==> config.mk <==
export PLATFORM = asap7
export DESIGN_NAME = bit_scan_unit
export DESIGN_NICKNAME = d
export VERILOG_FILES = /design/src/rtl/bit_scan_unit_pkg.sv /design/src/rtl/bit_scan_unit_cix.sv /design/src/rtl/bit_scan_unit.sv
export SDC_FILE = /design/constraint.sdc
export NUM_CORES = 1
export LEC_CHECK = 0
export BUFFER_PORTS_ARGS = -buffer_cell BUFx2_ASAP7_75t_R
export CELL_PAD_IN_SITES_DETAIL_PLACEMENT = 1
export CELL_PAD_IN_SITES_GLOBAL_PLACEMENT = 2
export CORE_MARGIN = 2
export CORE_UTILIZATION = 40
export CORNER = BC
export CTS_BUF_LIST = BUFx8_ASAP7_75t_R
export CTS_CLUSTER_SIZE = 25
export DETAILED_ROUTE_END_ITERATION = 10
export HOLD_SLACK_MARGIN = 2.0
export PLACE_DENSITY_LB_ADDON = 0.1
export REMOVE_ABC_BUFFERS = 1
export SYNTH_ARGS = -nofsm -noshare
export SYNTH_HDL_FRONTEND = slang
export SYNTH_SLANG_ARGS = --single-unit
==> constraint.sdc <==
# times in ps, capacitances in fF
create_clock -name clock -period 588 [get_ports clock]
set_clock_uncertainty 20 [all_clocks]
set_input_delay 117.6 -clock clock [delete_from_list [all_inputs] [get_ports clock]]
set_output_delay 117.6 -clock clock [all_outputs]
set_load 1 [all_outputs]
==> src/rtl/bit_scan_unit_pkg.sv <==
// Shared definitions for the bit-scan / normalize unit: op encodings and width helpers.
`timescale 1ns/1ps

package bit_scan_unit_pkg;

   typedef enum logic [1:0] {
      OP_CLZ = 2'b00,
      OP_CTZ = 2'b01,
      OP_POP = 2'b10,
      OP_CZ  = 2'b11
   } op_e;

   // Data width for a given ORDER.
   function automatic int unsigned data_w(input int unsigned order);
      return 32'd1 << order;
   endfunction

   // Count width: one extra bit so the all-zero case (count == W) fits.
   function automatic int unsigned count_w(input int unsigned order);
      return order + 32'd1;
   endfunction

endpackage

==> src/rtl/bit_scan_unit_cix.sv <==
// Recursive count-in-extent tree: counts zero bits, limited to the leading run,
// the trailing run, or the whole word, depending on lead/trail.
`timescale 1ns/1ps

module bit_scan_unit_cix
   import bit_scan_unit_pkg::*;
#(
   parameter int unsigned ORDER = 3,
   localparam int unsigned W  = data_w(ORDER),
   localparam int unsigned CW = count_w(ORDER)
) (
   input  logic          lead,
   input  logic          trail,
   input  logic [W-1:0]  x,
   output logic [CW-1:0] count,
   output logic          all_zero
);

   localparam int unsigned HW  = W / 2;
   localparam int unsigned HCW = ORDER;

   logic [HCW-1:0] hi_cnt;
   logic [HCW-1:0] lo_cnt;
   logic           hi_az;
   logic           lo_az;
   logic           use_both;

   // Two single-bit leaves at the bottom; otherwise split in half and recurse.
   generate
      if (ORDER == 1) begin : g_leaf
         assign hi_cnt = ~x[1];
         assign lo_cnt = ~x[0];
         assign hi_az  = ~x[1];
         assign lo_az  = ~x[0];
      end else begin : g_node
         bit_scan_unit_cix #(.ORDER(ORDER - 1)) u_hi (
            .lead     (lead),
            .trail    (trail),
            .x        (x[W-1:HW]),
            .count    (hi_cnt),
            .all_zero (hi_az)
         );
         bit_scan_unit_cix #(.ORDER(ORDER - 1)) u_lo (
            .lead     (lead),
            .trail    (trail),
            .x        (x[HW-1:0]),
            .count    (lo_cnt),
            .all_zero (lo_az)
         );
      end
   endgenerate

   // A run continues into the far half only when the near half is entirely zero.
   always_comb begin
      use_both = (lead == trail) | (lead & hi_az) | (trail & lo_az);
      count    = '0;
      if (use_both) begin
         count = CW'(hi_cnt) + CW'(lo_cnt);
      end else if (lead) begin
         count = CW'(hi_cnt);
      end else begin
         count = CW'(lo_cnt);
      end
   end

   assign all_zero = hi_az & lo_az;

endmodule

==> src/rtl/bit_scan_unit.sv <==
// Registered CLZ/CTZ/POPCNT/CZ unit with left-normalized operand output, latency 1.
`timescale 1ns/1ps

module bit_scan_unit
   import bit_scan_unit_pkg::*;
#(
   parameter int unsigned ORDER = 3,
   localparam int unsigned W  = data_w(ORDER),
   localparam int unsigned CW = count_w(ORDER)
) (
   input  logic          clock,
   input  logic          reset,
   input  logic          in_valid,
   input  logic [1:0]    op,
   input  logic [W-1:0]  data,
   output logic          out_valid,
   output logic [CW-1:0] count,
   output logic          zero,
   output logic [W-1:0]  norm
);

   logic          core_lead;
   logic          core_trail;
   logic [W-1:0]  core_x;
   logic [CW-1:0] core_cnt;
   logic          core_az;

   logic [W-1:0]     norm_c;
   logic [ORDER-1:0] norm_clz;
   logic [CW-1:0]    count_c;
   logic             zero_c;

   // Core controls; POP reuses the zero counter on the inverted operand.
   always_comb begin
      core_x     = data;
      core_lead  = 1'b1;
      core_trail = 1'b1;
      unique case (op_e'(op))
         OP_CLZ:  core_trail = 1'b0;
         OP_CTZ:  core_lead  = 1'b0;
         OP_POP:  core_x     = ~data;
         OP_CZ:   core_x     = data;
         default: core_x     = data;
      endcase
   end

   bit_scan_unit_cix #(.ORDER(ORDER)) u_cix (
      .lead     (core_lead),
      .trail    (core_trail),
      .x        (core_x),
      .count    (core_cnt),
      .all_zero (core_az)
   );

   // Logarithmic normalizer, widest group first; each stage yields one CLZ bit.
   always_comb begin
      int unsigned grp;
      logic        top_zero;
      norm_c   = data;
      norm_clz = '0;
      for (int unsigned k = 0; k < ORDER; k++) begin
         grp      = 32'd1 << (ORDER - 32'd1 - k);
         top_zero = (norm_c >> (W - grp)) == W'(0);
         norm_clz = (norm_clz << 1) | ORDER'(top_zero);
         if (top_zero) begin
            norm_c = norm_c << grp;
         end
      end
   end

   // The shifter saturates at W-1 on a zero word, so the core supplies CLZ == W there.
   always_comb begin
      zero_c  = ~|data;
      count_c = core_cnt;
      if ((op_e'(op) == OP_CLZ) && !core_az) begin
         count_c = CW'(norm_clz);
      end
   end

   // Output registers; data outputs hold across idle cycles.
   always_ff @(posedge clock or posedge reset) begin
      if (reset) begin
         out_valid <= 1'b0;
         count     <= '0;
         zero      <= 1'b0;
         norm      <= '0;
      end else begin
         out_valid <= in_valid;
         if (in_valid) begin
            count <= count_c;
            zero  <= zero_c;
            norm  <= norm_c;
         end
      end
   end

endmodule

==> results of run 1 <==
## metal layers
| metal | track usage | vias up |
|---|---|---|
| M2 | 0.0993 | 902 |
| M1 | - | 667 |
| M4 | 0.0146 | 11 |
| M6 | 0 | 0 |
| M3 | 0.0959 | 62 |
| M5 | 0.00913 | 0 |
| M7 | 0 | - |
## cells by family after synthesis
logic type | share of synthesized area
flip-flops | 0.243
adder cells (fa/ha/maj) | 0.0214
AO/OA/AOI/OAI | 0.339
buffers and inverters | 0.134
XOR/XNOR | 0.0387
AND/OR/NAND/NOR | 0.222
other | 0.00200
## layout make-up
class,count,area (um2),share of cell area
Clock buffer,4,0.700,0.0281
Multi-Input combinational cell,125,13.6,0.544
Tap cell,52,1.52,0.0609
Inverter,28,1.31,0.0527
Sequential cell,14,5.31,0.213
Tie cell,14,0.612,0.0246
Timing Repair Buffer,26,1.90,0.0761
## sequential cells by signal (all words and copies together), names as in the netlist
signal / count
count: 4
norm: 8
out_valid: 1
zero: 1
## synthesized netlist by cell type, drive strengths merged, types with 2 or more instances
cell | n | share of area
AO21 | 17 | 0.069
AO22 | 3 | 0.018
DFFASRHQN | 14 | 0.24
AO31 | 2 | 0.021
AOI211 | 2 | 0.016
XOR2 | 2 | 0.016
OR3 | 8 | 0.032
NOR2 | 10 | 0.040
AND2 | 4 | 0.016
BUF | 13 | 0.073
OAI21 | 6 | 0.032
XNOR2 | 3 | 0.023
OA211 | 11 | 0.059
AOI22 | 3 | 0.020
OA21 | 12 | 0.056
MAJ | 2 | 0.012
NAND2 | 5 | 0.020
AND3 | 7 | 0.028
OR2 | 9 | 0.036
AOI21 | 5 | 0.027
AND4 | 6 | 0.028
OR4 | 3 | 0.015
INV | 28 | 0.060
## critical path, stage by stage
cell	delay (ps)
BUFx2	24
INVx1	30
OR3x1	18
AO21x1	15
AND3x1	19
AND4x1	23
INVx1	9
FAx1	28
AO21x1	17
AOI21x1	8
AOI22x1	10
## per-stage QoR
stage	power (uW)	cell area [um2]	setup slack, ps	utilization	hold slack, ps
final	131	24.9	266	0.487	19.7
after global routing	135	24.9	259	0.487	20.6
after global placement	88.2	24.2	236	0.473	18.5
after floorplan	73.0	20.8	279	-	17.3
after detailed placement	89.2	24.2	231	0.473	19.4
after CTS	132	24.9	266	0.487	19.7
## cells in the final DEF (no fill, tap or decap), types with 3 or more instances in the layout
master       synthesis  layout
OR2x2                9       9
AND2x2               4       4
OA21x2              12      12
AOI22x1              3       3
OA211x2             11      11
OR3x1                8       8
BUFx2                4      26
OAI21x1              6       6
BUFx8                0       4
AOI21x1              5       5
INVx1               24      24
AO22x1               3       3
NAND2x1              5       5
AO21x1              15      15
AND4x1               6       6
AND3x1               7       7
DFFASRHQNx1         14      14
NOR2x1              10      10
TIEHIx1              1      14
## power by group
part / switching (uW) / internal, uW
clock network: 12.1 / 30.6
logic: 26.9 / 24.4
registers: 2.31 / 34.4
## final timing paths
kind	start	endpoint	slack (ps)	depth (start not counted)
max	op[1]	count[1]	266	11
min	norm[1]	norm[1]	20	1
max reg2reg	count[0]	count[0]	482	2
min reg2reg	norm[1]	norm[1]	20	1
max in group asynchronous	reset	norm[6]	451	2
min in group asynchronous	reset	count[1]	82	2
==> results.sh, run 1 <==
export IMPL_critical_path_class="primary input to flip-flop"
export IMPL_routed_wl_um=477
export IMPL_route_m4_wl_um=36
export IMPL_die_h_um=11.4
export IMPL_hold_path_class="flip-flop to flip-flop"
export IMPL_start_util=0.426
export IMPL_placed_cells=259
export IMPL_ys_warnings_count=1
export IMPL_syn_to_final_growth_pct=14.1
export IMPL_numCtsBuffers=3
export IMPL_powerDensity_nw_per_um2=5250
export IMPL_cts_root_buf="BUFx8"
export IMPL_grt_usage=0.0455
export IMPL_tritoncts="built"
export IMPL_clk_latency_ps=33
export IMPL_numPortBuffers=26
export IMPL_layout_drive_gt1_share=0.379
export IMPL_synth_seq_cells=14
export IMPL_rows=26
export IMPL_ys_seq_area_frac=0.243
export IMPL_num_fill_cells=385
export IMPL_top_layer="M5"
export IMPL_cts_htree_levels=1
export IMPL_drc_errors=0
export IMPL_cts_sinks=14
export IMPL_grt_pass1_wl_um=772
export IMPL_worstSetupEndpointType="flip-flop"
export IMPL_drt_vias_per_instance=6.24
export IMPL_status="finished, final reports clean"
export IMPL_fin_crit_sh=0.548
export IMPL_synth_avg_cell_area_um2=0.121
export IMPL_diodes=0
export IMPL_grt_remaining_overflow=0
export IMPL_tightest_slew_ps=85.8
export IMPL_drt_iter0_drc=32
export IMPL_post_cts_repair_setup_buffers=0
export IMPL_grt_pass1_vias=1586
export IMPL_stdcell_count=263
export IMPL_rsz0062_at_grt="no"
export IMPL_ant_nets=0
export IMPL_avgRoutedWirePerCell_um=1.81
export IMPL_power_leakage_uw=0.0131
export IMPL_grt_max_degree=16
export IMPL_slew_headroom=0.732
export IMPL_synth_cells=181
export IMPL_hold_violations=0
export IMPL_gp_congestion=0.541
export IMPL_ir_worst_vdd_v=0.000795
export IMPL_crit_fanout=13
export IMPL_post_cts_resized=0
export IMPL_die_w_um=11.4
export IMPL_synth_area_um2=21.8
export IMPL_yosysUniqueCellTypes=37
export IMPL_via_count=1642
export IMPL_cts_hold_buf=0
export IMPL_required_ps=586
export IMPL_finalCriticalPeriod_ps=322
export IMPL_drv_cap=0
export IMPL_dpl_hpwl_um=399
export IMPL_worstPathArrival_ps=320
export IMPL_clkSlewWorstSetupHoldPaths_ps=9
export IMPL_drv_slew=0
export IMPL_io_pins=27
export IMPL_wl_m2_um=194
export IMPL_setup_viol=0
export IMPL_start_kind="primary input"
export IMPL_fin_setup_tns_ps=0
export IMPL_clk_path_buf_depth=2
export IMPL_die_area_um2=130
export IMPL_nets=226
export IMPL_synthArstFlopShare=1.00
export IMPL_core_area_um2=51.2
export IMPL_dr_pass1_iters=3
export IMPL_wl_m3_um=237
export IMPL_ys_flop_type="DFFASRHQNx1"
export IMPL_fmax_ghz=3.10
(Power assumes the default switching activity.)
==> run 2: changes to the inputs <==
--- a/config.mk
+++ b/config.mk
@@ -5,11 +5,12 @@
 export SDC_FILE = /design/constraint.sdc
 export NUM_CORES = 1
 export LEC_CHECK = 0
+export ABC_AREA = 1
 export BUFFER_PORTS_ARGS = -buffer_cell BUFx2_ASAP7_75t_R
 export CELL_PAD_IN_SITES_DETAIL_PLACEMENT = 1
 export CELL_PAD_IN_SITES_GLOBAL_PLACEMENT = 2
 export CORE_MARGIN = 2
-export CORE_UTILIZATION = 40
+export CORE_UTILIZATION = 37
 export CORNER = BC
 export CTS_BUF_LIST = BUFx8_ASAP7_75t_R
 export CTS_CLUSTER_SIZE = 25
==> constraint.sdc (replaced) <==
# times in ps, capacitances in fF
create_clock -name clock -period 340 [get_ports clock]
set_clock_uncertainty 20 [all_clocks]
set_input_delay 68 -clock clock [delete_from_list [all_inputs] [get_ports clock]]
set_output_delay 68 -clock clock [all_outputs]
set_load 1 [all_outputs]
==> results.sh, run 2 <==
export IMPL_status="finished, final reports clean"
export IMPL_ys_seq_area_frac=0.223
export IMPL_path_cells="BUFx2 > INVx8 > NOR2x2 > NAND2x1 > OAI21x1 > NOR2x1 > OAI21x1 > NAND2x1 > FAx1 > INVx1 > OAI21x1 > NOR2x1 > AOI21x1"
export IMPL_nets=266
export IMPL_synth_area_leaders="DFFASRHQNx1, NAND2x1, OAI21x1"
export IMPL_largest_register_ffs=8
export IMPL_post_cts_repair_setup_buffers=0
export IMPL_layout_drive_gt1_share=0.223
export IMPL_fin_setup_tns_ps=0
export IMPL_drv_cap=0
export IMPL_start_kind="primary input"
export IMPL_synthTopCellsByCount="INVx1, NAND2x1, NOR2x1"
export IMPL_drc_errors=0
export IMPL_yosys_cell_count_top_type="INVx1"
export IMPL_numCtsBuffers=3
export IMPL_finalCriticalPeriod_ps=290
export IMPL_worstSetupEndpointType="flip-flop"
export IMPL_drt_vias_per_instance=5.33
export IMPL_worstPathArrival_ps=289
export IMPL_utilization=0.453
export IMPL_crit_buf_inv=3
export IMPL_synthArstFlopShare=1.00
export IMPL_tightest_slew_ps=84.5
export IMPL_clk_latency_ps=33
export IMPL_netlist_area_leader_share=0.223
export IMPL_start_util=0.384
export IMPL_ys_flop_type="DFFASRHQNx1"
export IMPL_dpl_hpwl_um=419
export IMPL_placed_cells=305
export IMPL_die_h_um=12.0
export IMPL_synth_avg_cell_area_um2=0.113
export IMPL_largest_registers="norm x8, count x4"
export IMPL_tritoncts="built"
export IMPL_layout_commonest_cell="INVx1"
export IMPL_avgRoutedWirePerCell_um=1.50
export IMPL_yosys_area_top_type="DFFASRHQNx1"
export IMPL_grt_usage=0.0410
export IMPL_grt_max_degree=15
export IMPL_fmax_ghz=3.44
export IMPL_cts_htree_levels=1
export IMPL_numPortBuffers=26
export IMPL_die_w_um=12.0
export IMPL_cts_root_buf="BUFx8"
export IMPL_netSwitchingFraction=0.378
export IMPL_path_delay_family="simple AND/OR/NAND/NOR gates"
export IMPL_pwr_share_comb=0.437
export IMPL_via_count=1647
export IMPL_slew_headroom=0.736
export IMPL_dr_pass1_iters=3
export IMPL_die_area_um2=145
export IMPL_rsz0062_at_grt="no"
export IMPL_seq_power_share=0.258
export IMPL_rows=29
export IMPL_stdcell_count=309
export IMPL_cts_hold_buf=0
export IMPL_p_clk_frac=0.304
export IMPL_fin_hold_ws_ps=19.3
export IMPL_crit_fanout=8
export IMPL_wl_m3_um=212
export IMPL_grt_pass1_vias=1626
export IMPL_pre_cts_ws_ps=17.0
export IMPL_grt_remaining_overflow=0
export IMPL_clk_path_buf_depth=2
export IMPL_drv_slew=0
export IMPL_power_leakage_uw=0.0146
export IMPL_wl_m2_um=213
export IMPL_p_switching_uw=92.4
export IMPL_r2r_slack_ps=231
export IMPL_slowest_delay_ps=30
export IMPL_fin_crit_sh=0.854
export IMPL_ir_worst_vdd_v=0.00138
export IMPL_grt_pass1_wl_um=794
export IMPL_cpMostUsedCell="OAI21x1"
export IMPL_setup_viol=0
export IMPL_cts_sinks=14
export IMPL_yosysUniqueCellTypes=29
export IMPL_io_pins=27
export IMPL_gp_congestion=0.531
export IMPL_synth_area_um2=23.8
export IMPL_core_area_um2=62.2
export IMPL_critical_path_class="primary input to flip-flop"
export IMPL_syn_to_final_growth_pct=18.1
export IMPL_drt_iter0_drc=72
export IMPL_required_ps=338
export IMPL_routed_wl_um=464
export IMPL_most_common_layout_cells="INVx1, NAND2x1, NOR2x1"
export IMPL_ys_warnings_count=1
export IMPL_ant_nets=0
export IMPL_top_layer="M5"
export IMPL_hold_path_class="flip-flop to flip-flop"
export IMPL_post_cts_resized=0
export IMPL_synth_seq_cells=14
export IMPL_p_int_uw=152
export IMPL_top_register="norm"
export IMPL_route_m4_wl_um=28
export IMPL_powerDensity_nw_per_um2=8670
export IMPL_crit_slowest_cell="FAx1"
export IMPL_diodes=0
export IMPL_postLayoutSetupSlackWorst_ps=49.5
export IMPL_synth_cells=211
export IMPL_clkSlewWorstSetupHoldPaths_ps=10
export IMPL_hold_violations=0
## run 2: cells by family (layout without fill, tap and decap cells)
group / count (synthesis) / in the layout / synth area share
other: 1 / 14 / 0.00183
AND/OR/NAND/NOR: 89 / 89 / 0.363
buffers and inverters: 45 / 72 / 0.107
AO/OA/AOI/OAI: 59 / 59 / 0.283
XOR/XNOR: 2 / 2 / 0.0141
adder cells (fa/ha/maj): 1 / 1 / 0.00856
flip-flops: 14 / 14 / 0.223
## run 2: path summary, 6_finish.rpt
check,depth (start not counted),end,start
setup / recovery,13,count[1],op[1]
hold / removal,1,norm[1],norm[1]
setup reg to reg,3,norm[5],norm[5]
hold reg to reg,1,norm[1],norm[1]
max in group asynchronous,2,norm[4],reset
min in group asynchronous,2,count[3],reset
## run 2: metal layers
metal  GRT usage  vias to the layer above
M1             -                      718
M6             0                        0
M4        0.0108                        8
M2        0.0974                      880
M3        0.0782                       41
M7             0                        -
M5        0.0122                        0
## run 2: per-stage QoR
| stage | power, uW | instance area, um2 |
|---|---|---|
| floorplan | 146 | 23.8 |
| global placement | 172 | 27.5 |
| detailed placement | 173 | 27.5 |
| CTS | 247 | 28.2 |
| global route | 255 | 28.2 |
| finish | 244 | 28.2 |
## run 2: power by group through the flow
stage / sequential, uW / combinational (uW) / clock [uW]
2_1_floorplan: 63.6 / 82.1 / 0
3_3_place_gp: 64.0 / 109 / 0
3_5_place_dp: 64.1 / 109 / 0
4_1_cts: 63.2 / 109 / 75.1
5_1_grt: 63.7 / 114 / 77.6
6_report: 63.1 / 107 / 74.3
## run 2: layout make-up
cell class,count,area [um2]
flip-flops and latches,14,5.31
well taps,58,1.69
tie cells,14,0.612
multi-input cells,151,15.9
repair buffers,27,1.98
inverters,41,1.92
fillers,452,34.0
clock buffers,4,0.700
==> run 3: changes to the inputs <==
--- a/config.mk
+++ b/config.mk
@@ -10,9 +10,8 @@
 export CELL_PAD_IN_SITES_DETAIL_PLACEMENT = 1
 export CELL_PAD_IN_SITES_GLOBAL_PLACEMENT = 2
 export CORE_MARGIN = 2
-export CORE_UTILIZATION = 37
+export CORE_UTILIZATION = 36
 export CORNER = BC
-export CTS_BUF_LIST = BUFx8_ASAP7_75t_R
 export CTS_CLUSTER_SIZE = 25
 export DETAILED_ROUTE_END_ITERATION = 10
 export HOLD_SLACK_MARGIN = 2.0
==> results.sh, run 3 (same netlist as run 2, synthesis figures left out) <==
export IMPL_gp_congestion=0.542
export IMPL_worstSetupEndpointType="flip-flop"
export IMPL_required_ps=338
export IMPL_rsz0062_at_grt="no"
export IMPL_largest_register_ffs=8
export IMPL_ir_worst_vdd_v=0.00215
export IMPL_drt_iter0_drc=48
export IMPL_most_common_layout_cells="INVx1, NAND2x1, NOR2x1"
export IMPL_fin_crit_sh=0.853
export IMPL_cts_htree_levels=1
export IMPL_num_fill_cells=459
export IMPL_ant_nets=0
export IMPL_die_w_um=12.1
export IMPL_grt_usage=0.0424
export IMPL_slew_headroom=0.728
export IMPL_cts_root_buf="BUFx2"
export IMPL_drv_slew=0
export IMPL_syn_to_final_growth_pct=17.2
export IMPL_worstPathArrival_ps=288
export IMPL_clk_latency_ps=31
export IMPL_clkSlewWorstSetupHoldPaths_ps=19
export IMPL_setup_viol=0
export IMPL_fin_setup_tns_ps=0
export IMPL_tritoncts="built"
export IMPL_route_m4_wl_um=18
export IMPL_start_kind="primary input"
export IMPL_numPortBuffers=26
export IMPL_crit_slowest_cell="BUFx2"
export IMPL_avgRoutedWirePerCell_um=1.58
export IMPL_wl_m3_um=245
export IMPL_multi_input_area_um2=15.9
export IMPL_total_power_uw=216
export IMPL_die_area_um2=147
export IMPL_layout_commonest_cell="INVx1"
export IMPL_powerDensity_nw_per_um2=7720
export IMPL_start_util=0.378
export IMPL_finalCriticalPeriod_ps=290
export IMPL_dpl_hpwl_um=438
export IMPL_status="finished, final reports clean"
export IMPL_post_cts_resized=0
export IMPL_layout_drive_gt1_share=0.226
export IMPL_slowest_delay_ps=30
export IMPL_stdcell_count=310
export IMPL_largest_registers="norm x8, count x4"
export IMPL_grt_max_degree=15
export IMPL_placed_cells=306
export IMPL_post_cts_repair_setup_buffers=0
export IMPL_regArea_um2=5.31
export IMPL_grt_pass1_wl_um=835
export IMPL_rows=29
export IMPL_path_cells="BUFx2 > INVx8 > NOR2x2 > NAND2x1 > NAND2x1 > NOR2x1 > OAI21x1 > NAND2x1 > FAx1 > INVx1 > OAI21x1 > NOR2x1 > AOI21x1"
export IMPL_crit_fanout=8
export IMPL_diodes=0
export IMPL_critical_path_class="primary input to flip-flop"
export IMPL_via_count=1714
export IMPL_routed_wl_um=491
export IMPL_drt_vias_per_instance=5.53
export IMPL_cpMostUsedCell="NAND2x1"
export IMPL_dr_pass1_iters=2
export IMPL_grt_pass1_vias=1770
export IMPL_tightest_slew_ps=87.2
export IMPL_cts_sinks=14
export IMPL_top_register="norm"
export IMPL_numCtsBuffers=3
export IMPL_die_h_um=12.1
export IMPL_core_area_um2=63.0
export IMPL_grt_remaining_overflow=0
export IMPL_nets=267
export IMPL_cts_hold_buf=0
export IMPL_fmax_ghz=3.45
export IMPL_hold_path_class="flip-flop to flip-flop"
export IMPL_drv_cap=0
export IMPL_io_pins=27
export IMPL_wl_m2_um=206
export IMPL_power_leakage_uw=0.0144
export IMPL_drc_errors=0
export IMPL_clk_path_buf_depth=2
export IMPL_hold_violations=0
[run 3: path summary, 6_finish.rpt]
path / start / to / slack, ps / cells after the start
worst min register to register: count[2] / count[2] / 19 / 1
min in group asynchronous: reset / count[0] / 34 / 2
worst max register to register: norm[5] / norm[5] / 230 / 3
max in group asynchronous: reset / norm[6] / 250 / 2
worst min-delay path: count[2] / count[2] / 19 / 1
worst max-delay path: op[1] / count[1] / 50 / 13
[run 3: layout make-up]
cell class                      instances  share of cell area
Sequential cell                        14               0.190
Inverter                               41              0.0689
Tap cell                               58              0.0605
Timing Repair Buffer                   28              0.0741
Tie cell                               14              0.0219
Clock buffer                            4              0.0141
Multi-Input combinational cell        151               0.570
[run 3: where the power goes]
group	total, uW	leakage [uW]	internal, uW	switching, uW
Clock	45.2	0.000283	25.1	20.1
Combinational	108	0.0125	40.5	67.2
Sequential	62.7	0.00159	58.1	4.57
[run 3: worst max-delay path, delay by kind of cell]
| family | cells | cell delay [ps] |
|---|---|---|
| simple gates | 6 | 98 |
| buf+inv | 3 | 53 |
| compound gates | 3 | 38 |
| fa+ha+maj | 1 | 28 |
[run 3: through the flow]
stage	utilization	worst slack, ps	hold WS [ps]	cell area [um2]
global route	0.443	42.0	20.4	27.9
detailed placement	0.437	16.3	19.0	27.5
CTS	0.443	50.2	19.0	27.9
global placement	0.437	19.5	18.8	27.5
finish	0.443	50.0	18.8	27.9
floorplan	-	63.7	17.3	23.8
[run 3: routing by layer]
metal,part of all wire,track usage,vias up
M7,0,0,-
M6,0,0,0
M5,0.045,0.0104,0
M4,0.037,0.0123,19
M3,0.50,0.0874,36
M2,0.42,0.0944,937
M1,-,-,722
